File: src/rtl/reversi_pkg.sv
// Shared reversi definitions: cell codes, direction/state enums, coordinates
// and the flat board cell-index helper.
package reversi_pkg;

  localparam logic [1:0] CELL_EMPTY = 2'b00;
  localparam logic [1:0] CELL_BLACK = 2'b01;
  localparam logic [1:0] CELL_WHITE = 2'b10;

  localparam logic [2:0] MAX_STEPS = 3'd6;

  typedef logic [2:0] coord_t;

  typedef enum logic [2:0] {
    DIR_N, DIR_NE, DIR_E, DIR_SE, DIR_S, DIR_SW, DIR_W, DIR_NW
  } dir_t;

  typedef enum logic [2:0] {
    S_IDLE, S_PLACE, S_SEL, S_WALK, S_DONE
  } state_t;

  // Row-major cell number 8y+x.
  function automatic logic [5:0] cell_idx(input coord_t cx, input coord_t cy);
    return {cy, cx};
  endfunction

endpackage

File: src/rtl/reversi_step.sv
// One-cell neighbour computation in a given direction, flagging moves that
// leave the 8x8 board.
module reversi_step
  import reversi_pkg::*;
(
  input  coord_t x,
  input  coord_t y,
  input  dir_t   dir,
  output coord_t nx,
  output coord_t ny,
  output logic   off_board
);

  logic [3:0] xs;
  logic [3:0] ys;

  // One extra bit catches both -1 (4'hF) and 8 as off-board.
  always_comb begin
    xs = {1'b0, x};
    ys = {1'b0, y};
    case (dir)
      DIR_N:  begin                        ys = {1'b0, y} - 4'd1; end
      DIR_NE: begin xs = {1'b0, x} + 4'd1; ys = {1'b0, y} - 4'd1; end
      DIR_E:  begin xs = {1'b0, x} + 4'd1;                        end
      DIR_SE: begin xs = {1'b0, x} + 4'd1; ys = {1'b0, y} + 4'd1; end
      DIR_S:  begin                        ys = {1'b0, y} + 4'd1; end
      DIR_SW: begin xs = {1'b0, x} - 4'd1; ys = {1'b0, y} + 4'd1; end
      DIR_W:  begin xs = {1'b0, x} - 4'd1;                        end
      DIR_NW: begin xs = {1'b0, x} - 4'd1; ys = {1'b0, y} - 4'd1; end
      default: begin xs = {1'b0, x}; ys = {1'b0, y}; end
    endcase
  end

  assign nx        = xs[2:0];
  assign ny        = ys[2:0];
  assign off_board = xs[3] | ys[3];

endmodule

File: src/rtl/flip_discs.sv
// Move-commit stage: places the mover's disc, then walks each flagged
// direction one cell per clock flipping discs up to that direction's end point.
module flip_discs
  import reversi_pkg::*;
(
  input  logic         clk,
  input  logic         reset,
  input  logic         start,
  input  logic [2:0]   x,
  input  logic [2:0]   y,
  input  logic         player_black,
  input  logic [7:0]   valid,
  input  logic [47:0]  end_points,
  input  logic [127:0] board_in,
  output logic [127:0] board_out,
  output logic         busy,
  output logic         done,
  output logic         illegal,
  output logic         err,
  output logic [4:0]   flip_count
);

  state_t      state_reg;
  coord_t      x_reg, y_reg;
  coord_t      cur_x_reg, cur_y_reg;
  logic [1:0]  code_reg;
  logic [7:0]  mask_reg;
  logic [47:0] end_reg;
  dir_t        dir_reg;
  logic [2:0]  step_reg;

  logic [5:0]  ep_arr [8];

  genvar gi;
  generate
    for (gi = 0; gi < 8; gi++) begin : g_ep
      assign ep_arr[gi] = end_reg[6*gi +: 6];
    end
  endgenerate

  // Lowest-numbered remaining direction wins.
  dir_t sel_dir;
  logic sel_any;
  always_comb begin
    sel_dir = DIR_N;
    sel_any = 1'b0;
    for (int i = 7; i >= 0; i--) begin
      if (mask_reg[i]) begin
        sel_dir = dir_t'(i[2:0]);
        sel_any = 1'b1;
      end
    end
  end

  coord_t nx, ny;
  logic   off_board;

  reversi_step u_step (
    .x         (cur_x_reg),
    .y         (cur_y_reg),
    .dir       (dir_reg),
    .nx        (nx),
    .ny        (ny),
    .off_board (off_board)
  );

  // A wrapped off-board coordinate must never be mistaken for the end point.
  logic at_end;
  assign at_end = !off_board && ({nx, ny} == ep_arr[dir_reg]);

  always_ff @(posedge clk or posedge reset) begin
    if (reset) begin
      state_reg  <= S_IDLE;
      board_out  <= '0;
      busy       <= 1'b0;
      done       <= 1'b0;
      illegal    <= 1'b0;
      err        <= 1'b0;
      flip_count <= '0;
      x_reg      <= '0;
      y_reg      <= '0;
      cur_x_reg  <= '0;
      cur_y_reg  <= '0;
      code_reg   <= CELL_BLACK;
      mask_reg   <= '0;
      end_reg    <= '0;
      dir_reg    <= DIR_N;
      step_reg   <= '0;
    end else begin
      done <= 1'b0;
      case (state_reg)
        S_IDLE: begin
          if (start) begin
            x_reg      <= x;
            y_reg      <= y;
            code_reg   <= player_black ? CELL_BLACK : CELL_WHITE;
            mask_reg   <= valid;
            end_reg    <= end_points;
            board_out  <= board_in;
            flip_count <= '0;
            err        <= 1'b0;
            busy       <= 1'b1;
            illegal    <= (valid == 8'd0);
            if (valid == 8'd0) begin
              done      <= 1'b1;
              state_reg <= S_DONE;
            end else begin
              state_reg <= S_PLACE;
            end
          end
        end
        S_PLACE: begin
          board_out[{cell_idx(x_reg, y_reg), 1'b0} +: 2] <= code_reg;
          state_reg <= S_SEL;
        end
        S_SEL: begin
          if (sel_any) begin
            mask_reg  <= mask_reg & ~(8'd1 << sel_dir);
            dir_reg   <= sel_dir;
            cur_x_reg <= x_reg;
            cur_y_reg <= y_reg;
            step_reg  <= '0;
            state_reg <= S_WALK;
          end else begin
            done      <= 1'b1;
            state_reg <= S_DONE;
          end
        end
        S_WALK: begin
          if (at_end) begin
            state_reg <= S_SEL;
          end else if (off_board || step_reg == MAX_STEPS) begin
            err       <= 1'b1;
            state_reg <= S_SEL;
          end else begin
            board_out[{cell_idx(nx, ny), 1'b0} +: 2] <= code_reg;
            cur_x_reg  <= nx;
            cur_y_reg  <= ny;
            flip_count <= flip_count + 5'd1;
            step_reg   <= step_reg + 3'd1;
          end
        end
        S_DONE: begin
          busy      <= 1'b0;
          state_reg <= S_IDLE;
        end
        default: state_reg <= S_IDLE;
      endcase
    end
  end

endmodule

File: config.mk
export PLATFORM = ihp-sg13g2
export DESIGN_NAME = flip_discs
export DESIGN_NICKNAME = d
export VERILOG_FILES = /design/src/rtl/reversi_pkg.sv /design/src/rtl/reversi_step.sv /design/src/rtl/flip_discs.sv
export SDC_FILE = /design/constraint.sdc
export NUM_CORES = 1
export LEC_CHECK = 0
export BUFFER_PORTS_ARGS = -buffer_cell sg13g2_buf_2
export CAP_MARGIN = 20
export CORE_MARGIN = 25
export CORE_UTILIZATION = 51
export CTS_CLUSTER_SIZE = 6
export DETAILED_ROUTE_END_ITERATION = 10
export PLACE_DENSITY = 0.74
export SLEW_MARGIN = 10
export SYNTH_ARGS = -nofsm -noshare
export SYNTH_HDL_FRONTEND = slang
export SYNTH_HIERARCHICAL = 1
export SYNTH_SLANG_ARGS = --single-unit
File: constraint.sdc
create_clock -name clk -period 7.19 [get_ports clk]
set_input_delay 1.7975 -clock clk [delete_from_list [all_inputs] [get_ports clk]]
set_output_delay 1.7975 -clock clk [all_outputs]
set_load 0.01 [all_outputs]
==> flow_metrics.py, run 1 <==
metrics = {
    "run_status": {
        "outcome": "finished, final reports clean",
    },
    "timing": {
        "tightest_slew_ps": 791.1,
        "min_period_ps": 3241,
        "drv_slew": 0,
        "rsz0062_at_grt": "no",
        "fmax_ghz": 0.3086,
        "drv_fanout": 0,
        "setup_violations": 0,
        "fin_setup_tns_ps": 0,
        "slew_headroom_pct": 68.45,
        "whs_ps": 287.0,
        "skew_ps": 22.83,
        "finalHoldViolCount": 0,
        "fin_crit_sh_pct": 45.07,
    },
    "critical_path": {
        "crit_type": "in2reg",
        "required_ps": 7370,
        "r2r_slack_ps": 4030,
        "crit_path_start_kind": "input port",
        "cp_max_fo": 8,
        "critPathCaptureType": "register",
        "cp_data_arrival_time_ps": 3420,
    },
    "detailed_routing": {
        "drt_iter0_drc": 1676,
        "routedWlPerCell_microns": 37.81,
        "ant_nets": 0,
        "first_pass_iters": 5,
        "vias_per_cell": 7.312,
        "drc_errors": 0,
        "wirelength_microns": 86770,
        "via_count": 16782,
    },
    "synth": {
        "yosysSeqAreaShare_pct": 37.11,
        "syn_area_sq_um": 28520,
        "ys.warnings.count": 4,
        "postSynthAreaPerCell_sq_um": 14.81,
        "syn_nets": 2120,
        "synth_cells": 1926,
        "synth_cell_type_count": 40,
        "ys_seq_elements": 216,
        "synthFlopType": "dfrbpq_1",
    },
    "power_and_ir_drop": {
        "clkPwrFrac_pct": 15.8,
        "combPwrFrac_pct": 50.2,
        "swShare_pct": 41.71,
        "leakagePower_nw": 1628,
        "p_switching_mw": 3.470,
        "internal_power_mw": 4.849,
        "p_seq_share_pct": 34.0,
        "p_per_area_nw_per_um2": 256.0,
        "ir_worst_vdd_v": 0.004854,
    },
    "floorplan": {
        "die_h_microns": 286.5,
        "tap_cells": 0,
        "dieArea_sq_um": 82070,
        "ios": 331,
        "start_util_pct": 51.63,
        "die_w_microns": 286.5,
        "coreArea_sq_um": 55230,
        "fp-row-count": 62,
    },
    "finish": {
        "n_antenna_cell": 0,
        "layout_commonest_cell": "buf_2",
        "register_area_sq_um": 10580,
        "layout_common_cells": "buf_2 (330), o21ai_1 (254), buf_1 (231), dfrbpq_1 (216), nand2_1 (193)",
        "nNetsFinal": 2487,
        "syn2layout_area_growth_pct": 13.97,
        "fillers": 2963,
        "largest_reg_flops": 128,
        "drive_gt1_share_pct": 18.39,
        "multi_input_area_sq_um": 14940,
    },
    "cts": {
        "cts-resized-gates": 0,
        "numClockSinks": 216,
        "cts_hold_buf": 0,
        "clk_latency_ps": 320,
        "cts_max_path_buffers": 3,
        "h-tree-depth": 3,
        "numCtsBuffers": 45,
        "cts_tree": "done",
        "cts_setup_buffers": 0,
        "root_buffer": "buf_8",
        "path_clk_slew_ps": 20,
    },
    "global_route": {
        "grt.total_usage_pct": 13.38,
        "grt_pass1_wl_microns": 124900,
        "grt_pass1_vias": 16120,
        "globalRouteOverflowTotal": 0,
        "grt_max_degree": 9,
        "antenna_found_initial": 0,
    },
    "placement": {
        "portBuffers": 330,
        "dp_hpwl_microns": 71070,
        "gp_congestion": 0.6002,
    },
    "worst_hold_path": {
        "hp-class": "reg2reg",
    },
    "flow_run": {
        "maxCapViolCount": 0,
    },
}
[synthesized netlist by cell type (6+ instances only)]
cell type | n | area [sq um]
nand4_1 | 23 | 250.4
dfrbpq_1 | 216 | 10580
and3_1 | 11 | 139.7
nor3_1 | 55 | 499.0
or3_1 | 8 | 101.6
and2_1 | 41 | 372.0
nor2b_1 | 12 | 108.9
nor3_2 | 18 | 293.9
mux4_1 | 6 | 228.6
nand2_1 | 193 | 1401
mux2_1 | 120 | 2177
buf_1 | 126 | 914.5
a21oi_1 | 137 | 1243
a221oi_1 | 82 | 1190
or2_1 | 14 | 127.0
buf_2 | 57 | 517.1
o21ai_1 | 254 | 2304
a21o_1 | 48 | 609.6
buf_8 | 28 | 660.4
buf_4 | 24 | 348.4
inv_1 | 49 | 266.7
buf_16 | 6 | 272.2
nand3_1 | 49 | 444.5
nor2_1 | 129 | 936.2
nand2b_1 | 44 | 399.2
nor4_2 | 7 | 152.4
xnor2_1 | 16 | 232.2
nand3b_1 | 14 | 177.8
nor4_1 | 16 | 174.2
a22oi_1 | 92 | 998.1
[power groups by stage]
stage	Sequential, mW	Clock [mW]	Combinational (mW)
6_report	2.83	1.31	4.18
5_1_grt	2.88	1.36	4.49
4_1_cts	2.82	1.31	4.06
3_5_place_dp	2.83	0	4.04
3_3_place_gp	2.82	0	3.95
2_1_floorplan	2.77	0	3.25
[cell type report]
cell class                      instances  area share (%)
Clock buffer                           49           6.235
Inverter                               52          0.8876
Sequential cell                       216           32.56
Timing Repair Buffer                  561           14.37
Multi-Input combinational cell       1417           45.95
[per-stage QoR]
stage          instances  area [sq um]  worst slack [ps]  utilization (%)  total power [mW]
2_1_floorplan       1926         28520              1527                -             6.015
3_3_place_gp        2246         30480              3697            55.18             6.770
3_5_place_dp        2246         30480              3671            55.18             6.871
4_1_cts             2295         32500              4000            58.85             8.193
5_1_grt             2295         32500              3749            58.85             8.731
6_report            2295         32500              3949            58.85             8.321
[cell families after synthesis]
| family | synth area share [%] |
|---|---|
| compound gates | 22.51 |
| xor+xnor | 1.018 |
| buf+inv | 10.52 |
| flops | 37.11 |
| mux | 8.437 |
| simple gates | 20.41 |
[final timing paths]
| check | cells after the start | startpoint | end |
|---|---|---|---|
| hold reg to reg | 2 | busy | busy |
| setup reg to reg | 15 | dir_reg[1] | board_out[10] |
| max in group asynchronous | 8 | reset | board_out[97] |
| min in group asynchronous | 2 | reset | flip_count[4] |
| setup / recovery | 12 | start | board_out[10] |
| hold / removal | 2 | busy | busy |
[worst max-delay path, stage by stage]
cell and delay, ps:
buf_2 80, nor2_1 60, nor3_1 60, nor2_1 70, and3_2 160, a21o_2 190
buf_1 250, buf_1 240, buf_1 200, buf_1 190, nand2_1 90, o21ai_1 40
[metal layers]
layer / part of all wire (%) / vias up / wire [microns] / GRT usage, %
Metal2: 44 / 7804 / 37840 / 30.86
Metal1: - / 7791 / - / -
Metal5: 0.99 / - / 861 / 0.2741
Metal3: 45 / 1118 / 39340 / 21.74
Metal4: 10 / 69 / 8721 / 1.675
No activity file was read; power rests on OpenSTA's default activity.
==> inputs of run 2 (changes only) <==
--- a/config.mk
+++ b/config.mk
@@ -11,7 +11,7 @@
 export CORE_UTILIZATION = 51
 export CTS_CLUSTER_SIZE = 6
 export DETAILED_ROUTE_END_ITERATION = 10
-export PLACE_DENSITY = 0.74
+export PLACE_DENSITY = 0.77
 export SLEW_MARGIN = 10
 export SYNTH_ARGS = -nofsm -noshare
 export SYNTH_HDL_FRONTEND = slang
==> constraint.sdc (replaced) <==
create_clock -name clk -period 2.8 [get_ports clk]
set_input_delay 0.7 -clock clk [delete_from_list [all_inputs] [get_ports clk]]
set_output_delay 0.7 -clock clk [all_outputs]
set_load 0.01 [all_outputs]
==> flow_metrics.py, run 2 (synthesis results as in run 1) <==
metrics = {
    "detailed_routing": {
        "ant_nets": 0,
        "drt_iter0_drc": 1914,
        "routedWlPerCell_microns": 38.40,
        "drc_errors": 0,
        "first_pass_iters": 5,
        "via_count": 17233,
        "vias_per_cell": 7.396,
        "wirelength_microns": 89480,
    },
    "finish": {
        "fillers": 2955,
        "layout_commonest_cell": "buf_2",
        "n_antenna_cell": 0,
        "drive_gt1_share_pct": 18.97,
        "nNetsFinal": 2522,
        "final_area_sq_um": 32840,
        "layout_common_cells": "buf_2 (345), o21ai_1 (254), buf_1 (247), dfrbpq_1 (216), nand2_1 (193)",
        "syn2layout_area_growth_pct": 15.16,
        "largest_reg_flops": 128,
    },
    "timing": {
        "setup_violations": 0,
        "drv_fanout": 0,
        "slew_headroom_pct": 75.14,
        "tightest_slew_ps": 623.4,
        "finalHoldViolCount": 0,
        "min_period_ps": 2507,
        "skew_ps": 13.51,
        "fin_crit_sh_pct": 89.53,
        "drv_slew": 0,
        "fin_setup_tns_ps": 0,
        "rsz0062_at_grt": "no",
        "fmax_ghz": 0.3989,
    },
    "critical_path": {
        "worstReg2RegStart": "dir_reg[2]",
        "critPathCaptureType": "register",
        "critical_path.top_delay_family": "simple AND/OR/NAND/NOR gates",
        "cp_common_cell": "buf_1",
        "crit_path_start_kind": "register",
        "path_buf_inv": 3,
        "r2r_cells": 10,
        "required_ps": 2970,
        "r2r-end": "cur_x_reg[0]",
        "path_depth": 10,
        "r2r_slack_ps": 290,
        "cp_max_fo": 8,
        "cp_data_arrival_time_ps": 2670,
        "cpPeakStageDelay_ps": 380,
        "crit_type": "reg2reg",
        "worstPathCellList": "buf_1 > buf_1 > mux2_1 > mux4_1 > xnor2_1 > and4_1 > nand4_1 > buf_1 > nand4_1 > nand3_1",
        "critPathSlowestCell": "nand4_1",
    },
    "floorplan": {
        "die_w_microns": 286.5,
        "ios": 331,
        "die_h_microns": 286.5,
        "start_util_pct": 51.63,
        "tap_cells": 0,
        "coreArea_sq_um": 55230,
        "dieArea_sq_um": 82070,
        "fp-row-count": 62,
    },
    "global_route": {
        "grt_pass1_vias": 16367,
        "globalRouteOverflowTotal": 0,
        "grt_max_degree": 9,
        "grt.total_usage_pct": 13.84,
        "antenna_found_initial": 0,
        "grt_pass1_wl_microns": 128600,
    },
    "cts": {
        "cts_max_path_buffers": 3,
        "numCtsBuffers": 45,
        "clk_latency_ps": 320,
        "cts_setup_buffers": 0,
        "numClockSinks": 216,
        "cts-resized-gates": 0,
        "path_clk_slew_ps": 20,
        "root_buffer": "buf_8",
        "h-tree-depth": 3,
        "cts_tree": "done",
        "cts_hold_buf": 0,
    },
    "worst_hold_path": {
        "hold-path-endpoint": "board_out[80]",
        "hold_start": "board_out[80]",
        "hold_path_depth": 2,
        "hp-class": "reg2reg",
    },
    "placement": {
        "portBuffers": 330,
        "dp_hpwl_microns": 72890,
        "dpl-instance-area_sq_um": 30820,
        "gp_congestion": 0.6306,
    },
    "run_status": {
        "outcome": "finished, final reports clean",
    },
    "flow_run": {
        "maxCapViolCount": 0,
    },
}
==> run 2: cell count changes in the layout (fill, tap and decap cells not counted), sizes merged <==
cell  delta
buf     +35
==> run 2: layout make-up <==
class	instances	area (sq um)	area share [%]
clock buffers	49	2027	6.171
inverters	52	290.3	0.8839
multi-input cells	1417	14940	45.48
flip-flops and latches	216	10580	32.22
repair buffers	596	5008	15.25
==> run 2: worst max path at each step <==
stage                          start             end
final                     dir_reg[2]    cur_x_reg[0]
after floorplan                reset    board_out[0]
after detailed placement  dir_reg[2]   board_out[47]
after CTS                 dir_reg[2]  board_out[104]
after global placement    dir_reg[2]    cur_x_reg[0]
after global routing      dir_reg[1]   board_out[45]
==> run 2: metrics by stage <==
step           worst slack, ps  hold WS [ps]  utilization, %  cells
2_1_floorplan            37.19         286.5               -   1926
3_3_place_gp             440.1         270.4           55.79   2281
3_5_place_dp             341.5         278.5           55.79   2281
4_1_cts                  329.5         285.0           59.46   2330
5_1_grt                  119.5         301.8           59.46   2330
6_report                 293.1         282.4           59.46   2330
==> run 2: per-layer routing <==
| metal | routed length, microns | vias to the layer above | track usage (%) |
|---|---|---|---|
| Metal3 | 40590 | 1271 | 22.44 |
| Metal4 | 9613 | 57 | 2.126 |
| Metal2 | 38790 | 8044 | 31.86 |
| Metal1 | - | 7861 | - |
| Metal5 | 488 | - | 0.07168 |
==> run 2: worst min-delay path, stage by stage (launching register included) <==
cell	delay (ps)
dfrbpq_1	170
inv_1	30
a22oi_1	40
Power of run 2 is left out: the tool's default activity adds up to more than one toggle a clock period on the data nets, which glitch-free logic cannot reach.
==> inputs of run 3 (changes only) <==
--- a/config.mk
+++ b/config.mk
@@ -11,9 +11,8 @@
 export CORE_UTILIZATION = 51
 export CTS_CLUSTER_SIZE = 6
 export DETAILED_ROUTE_END_ITERATION = 10
-export PLACE_DENSITY = 0.77
+export PLACE_DENSITY = 0.76
 export SLEW_MARGIN = 10
 export SYNTH_ARGS = -nofsm -noshare
 export SYNTH_HDL_FRONTEND = slang
-export SYNTH_HIERARCHICAL = 1
 export SYNTH_SLANG_ARGS = --single-unit
==> flow_metrics.py, run 3 <==
metrics = {
    "floorplan": {
        "die_h_microns": 288.0,
        "die_w_microns": 288.0,
        "fp-row-count": 62,
        "ios": 331,
        "coreArea_sq_um": 55570,
        "dieArea_sq_um": 82940,
        "start_util_pct": 51.98,
        "tap_cells": 0,
    },
    "power_and_ir_drop": {
        "combPwrFrac_pct": 50.5,
        "p_switching_mw": 9.133,
        "clkPwrFrac_pct": 15.6,
        "internal_power_mw": 12.64,
        "p_seq_share_pct": 33.9,
        "leakagePower_nw": 1615,
        "swShare_pct": 41.94,
        "finalPower_mw": 21.77,
        "p_per_area_nw_per_um2": 657.1,
        "ir_worst_vdd_v": 0.01462,
    },
    "timing": {
        "fin_crit_sh_pct": 90.41,
        "finalHoldViolCount": 0,
        "fin_setup_tns_ps": 0,
        "rsz0062_at_grt": "no",
        "drv_slew": 0,
        "min_period_ps": 2531,
        "setup_violations": 0,
        "tightest_slew_ps": 726.3,
        "skew_ps": 19.44,
        "whs_ps": 295.1,
        "fmax_ghz": 0.3950,
        "slew_headroom_pct": 71.03,
        "drv_fanout": 0,
    },
    "cts": {
        "cts_hold_buf": 0,
        "numClockSinks": 216,
        "cts_max_path_buffers": 3,
        "path_clk_slew_ps": 20,
        "cts_setup_buffers": 0,
        "clk_latency_ps": 320,
        "cts-resized-gates": 0,
        "root_buffer": "buf_8",
        "numCtsBuffers": 45,
        "cts_tree": "done",
        "h-tree-depth": 3,
    },
    "critical_path": {
        "r2r_cells": 13,
        "crit_path_start_kind": "register",
        "r2r_slack_ps": 270,
        "crit_path_end": "board_out[105]",
        "required_ps": 2990,
        "cp_data_arrival_time_ps": 2720,
        "critPathCaptureType": "register",
        "startpoint": "dir_reg[2]",
        "cp_max_fo": 8,
        "crit_type": "reg2reg",
        "r2r-end": "board_out[105]",
        "worstReg2RegStart": "dir_reg[2]",
    },
    "global_route": {
        "grt_pass1_vias": 16571,
        "grtUsagemetal2_pct": 30.42,
        "grt.total_usage_pct": 13.67,
        "grt_max_degree": 9,
        "grt_busiest_layer": "Metal2",
        "antenna_found_initial": 0,
        "globalRouteOverflowTotal": 0,
        "grt_pass1_wl_microns": 128700,
        "use_metal4_pct": 1.566,
        "metal3_usage_pct": 23.42,
    },
    "detailed_routing": {
        "drt_iter0_drc": 1782,
        "wirelength_microns": 90290,
        "ant_nets": 0,
        "vias_per_cell": 7.298,
        "drc_errors": 0,
        "via_count": 17406,
        "routedWlPerCell_microns": 37.86,
        "first_pass_iters": 5,
    },
    "synth": {
        "synthFlopType": "dfrbpq_1",
        "postSynthAreaPerCell_sq_um": 14.41,
        "synth_cell_type_count": 38,
        "synth_cells": 2004,
        "yosys-top-cells-area": "dfrbpq_1 (37%), o21ai_1 (12%), mux2_1 (7.7%)",
        "yosysTopAreaCell": "dfrbpq_1",
        "ys.warnings.count": 1,
        "synth.most_common_cell": "o21ai_1",
        "ys_seq_elements": 216,
        "syn_nets": 2198,
        "synth_common_cells": "o21ai_1 (375), dfrbpq_1 (216), nand2_1 (165)",
        "yosysSeqAreaShare_pct": 36.64,
        "syn_area_sq_um": 28890,
        "yosysTopAreaCellShare_pct": 36.64,
    },
    "placement": {
        "gp_congestion": 0.5918,
        "dpl-instance-area_sq_um": 31110,
        "dp_cells": 2336,
        "dp_hpwl_microns": 74120,
        "portBuffers": 330,
    },
    "finish": {
        "drive_gt1_share_pct": 18.16,
        "final_cells": 2385,
        "syn2layout_area_growth_pct": 14.72,
        "final_area_sq_um": 33140,
        "layout_common_cells": "o21ai_1 (375), buf_2 (346), buf_1 (223), dfrbpq_1 (216), nand2_1 (165)",
        "largest_reg_flops": 128,
        "layout_commonest_cell": "o21ai_1",
        "n_antenna_cell": 0,
        "nNetsFinal": 2577,
    },
    "worst_hold_path": {
        "hp-class": "reg2reg",
        "hold_path_depth": 2,
    },
    "flow_run": {
        "maxCapViolCount": 0,
    },
    "run_status": {
        "outcome": "finished, final reports clean",
    },
}
-- run 3: cell type report --
type                       instances  area, sq um
clock buffer                      49         2027
fill                            2988        22430
inverter                          91        499.0
multi-input combinational       1450        15080
sequential                       216        10580
timing repair buffer             579         4948
-- run 3: power by group through the flow --
stage	Combinational, mW	Sequential, mW	Clock [mW]
6_report	11.0	7.38	3.39
3_5_place_dp	10.6	7.38	0
2_1_floorplan	8.02	7.16	0
5_1_grt	11.8	7.51	3.49
3_3_place_gp	10.3	7.35	0
4_1_cts	10.7	7.36	3.36
-- run 3: critical path, cell delays in order, from the launching register on --
cell and delay, ps:
dfrbpq_1 230, buf_1 210, buf_1 210, nor2b_1 190
a22oi_1 100, o21ai_1 160, o21ai_1 150, nand2_1 90
buf_1 180, a21o_1 260, buf_1 200, buf_1 220
a21oi_1 70, a21o_1 120
-- run 3: per-layer routing --
layer / vias to the layer above / wire length [microns]
Metal1: 8038 / -
Metal5: - / 599
Metal3: 1206 / 42920
Metal2: 8098 / 38140
Metal4: 64 / 8628
-- run 3: worst min path at each step --
stage,startpoint,to,slack [ps]
finish,busy,busy,300
global route,busy,busy,320
CTS,busy,busy,300
detailed placement,busy,busy,290
global placement,busy,busy,290
floorplan,mask_reg[6],mask_reg[6],280
-- run 3: cells by family after synthesis --
group	share of synthesized area [%]
mux	7.991
compound gates	26.66
flops	36.64
buf+inv	11.16
simple gates	16.50
xor+xnor	1.055
-- run 3: stage by stage --
step / worst slack (ps) / util [%]
6_report: 268.5 / 59.63
5_1_grt: 100.2 / 59.63
4_1_cts: 351.3 / 59.63
3_5_place_dp: 370.2 / 55.98
3_3_place_gp: 487.5 / 55.98
2_1_floorplan: 37.19 / -
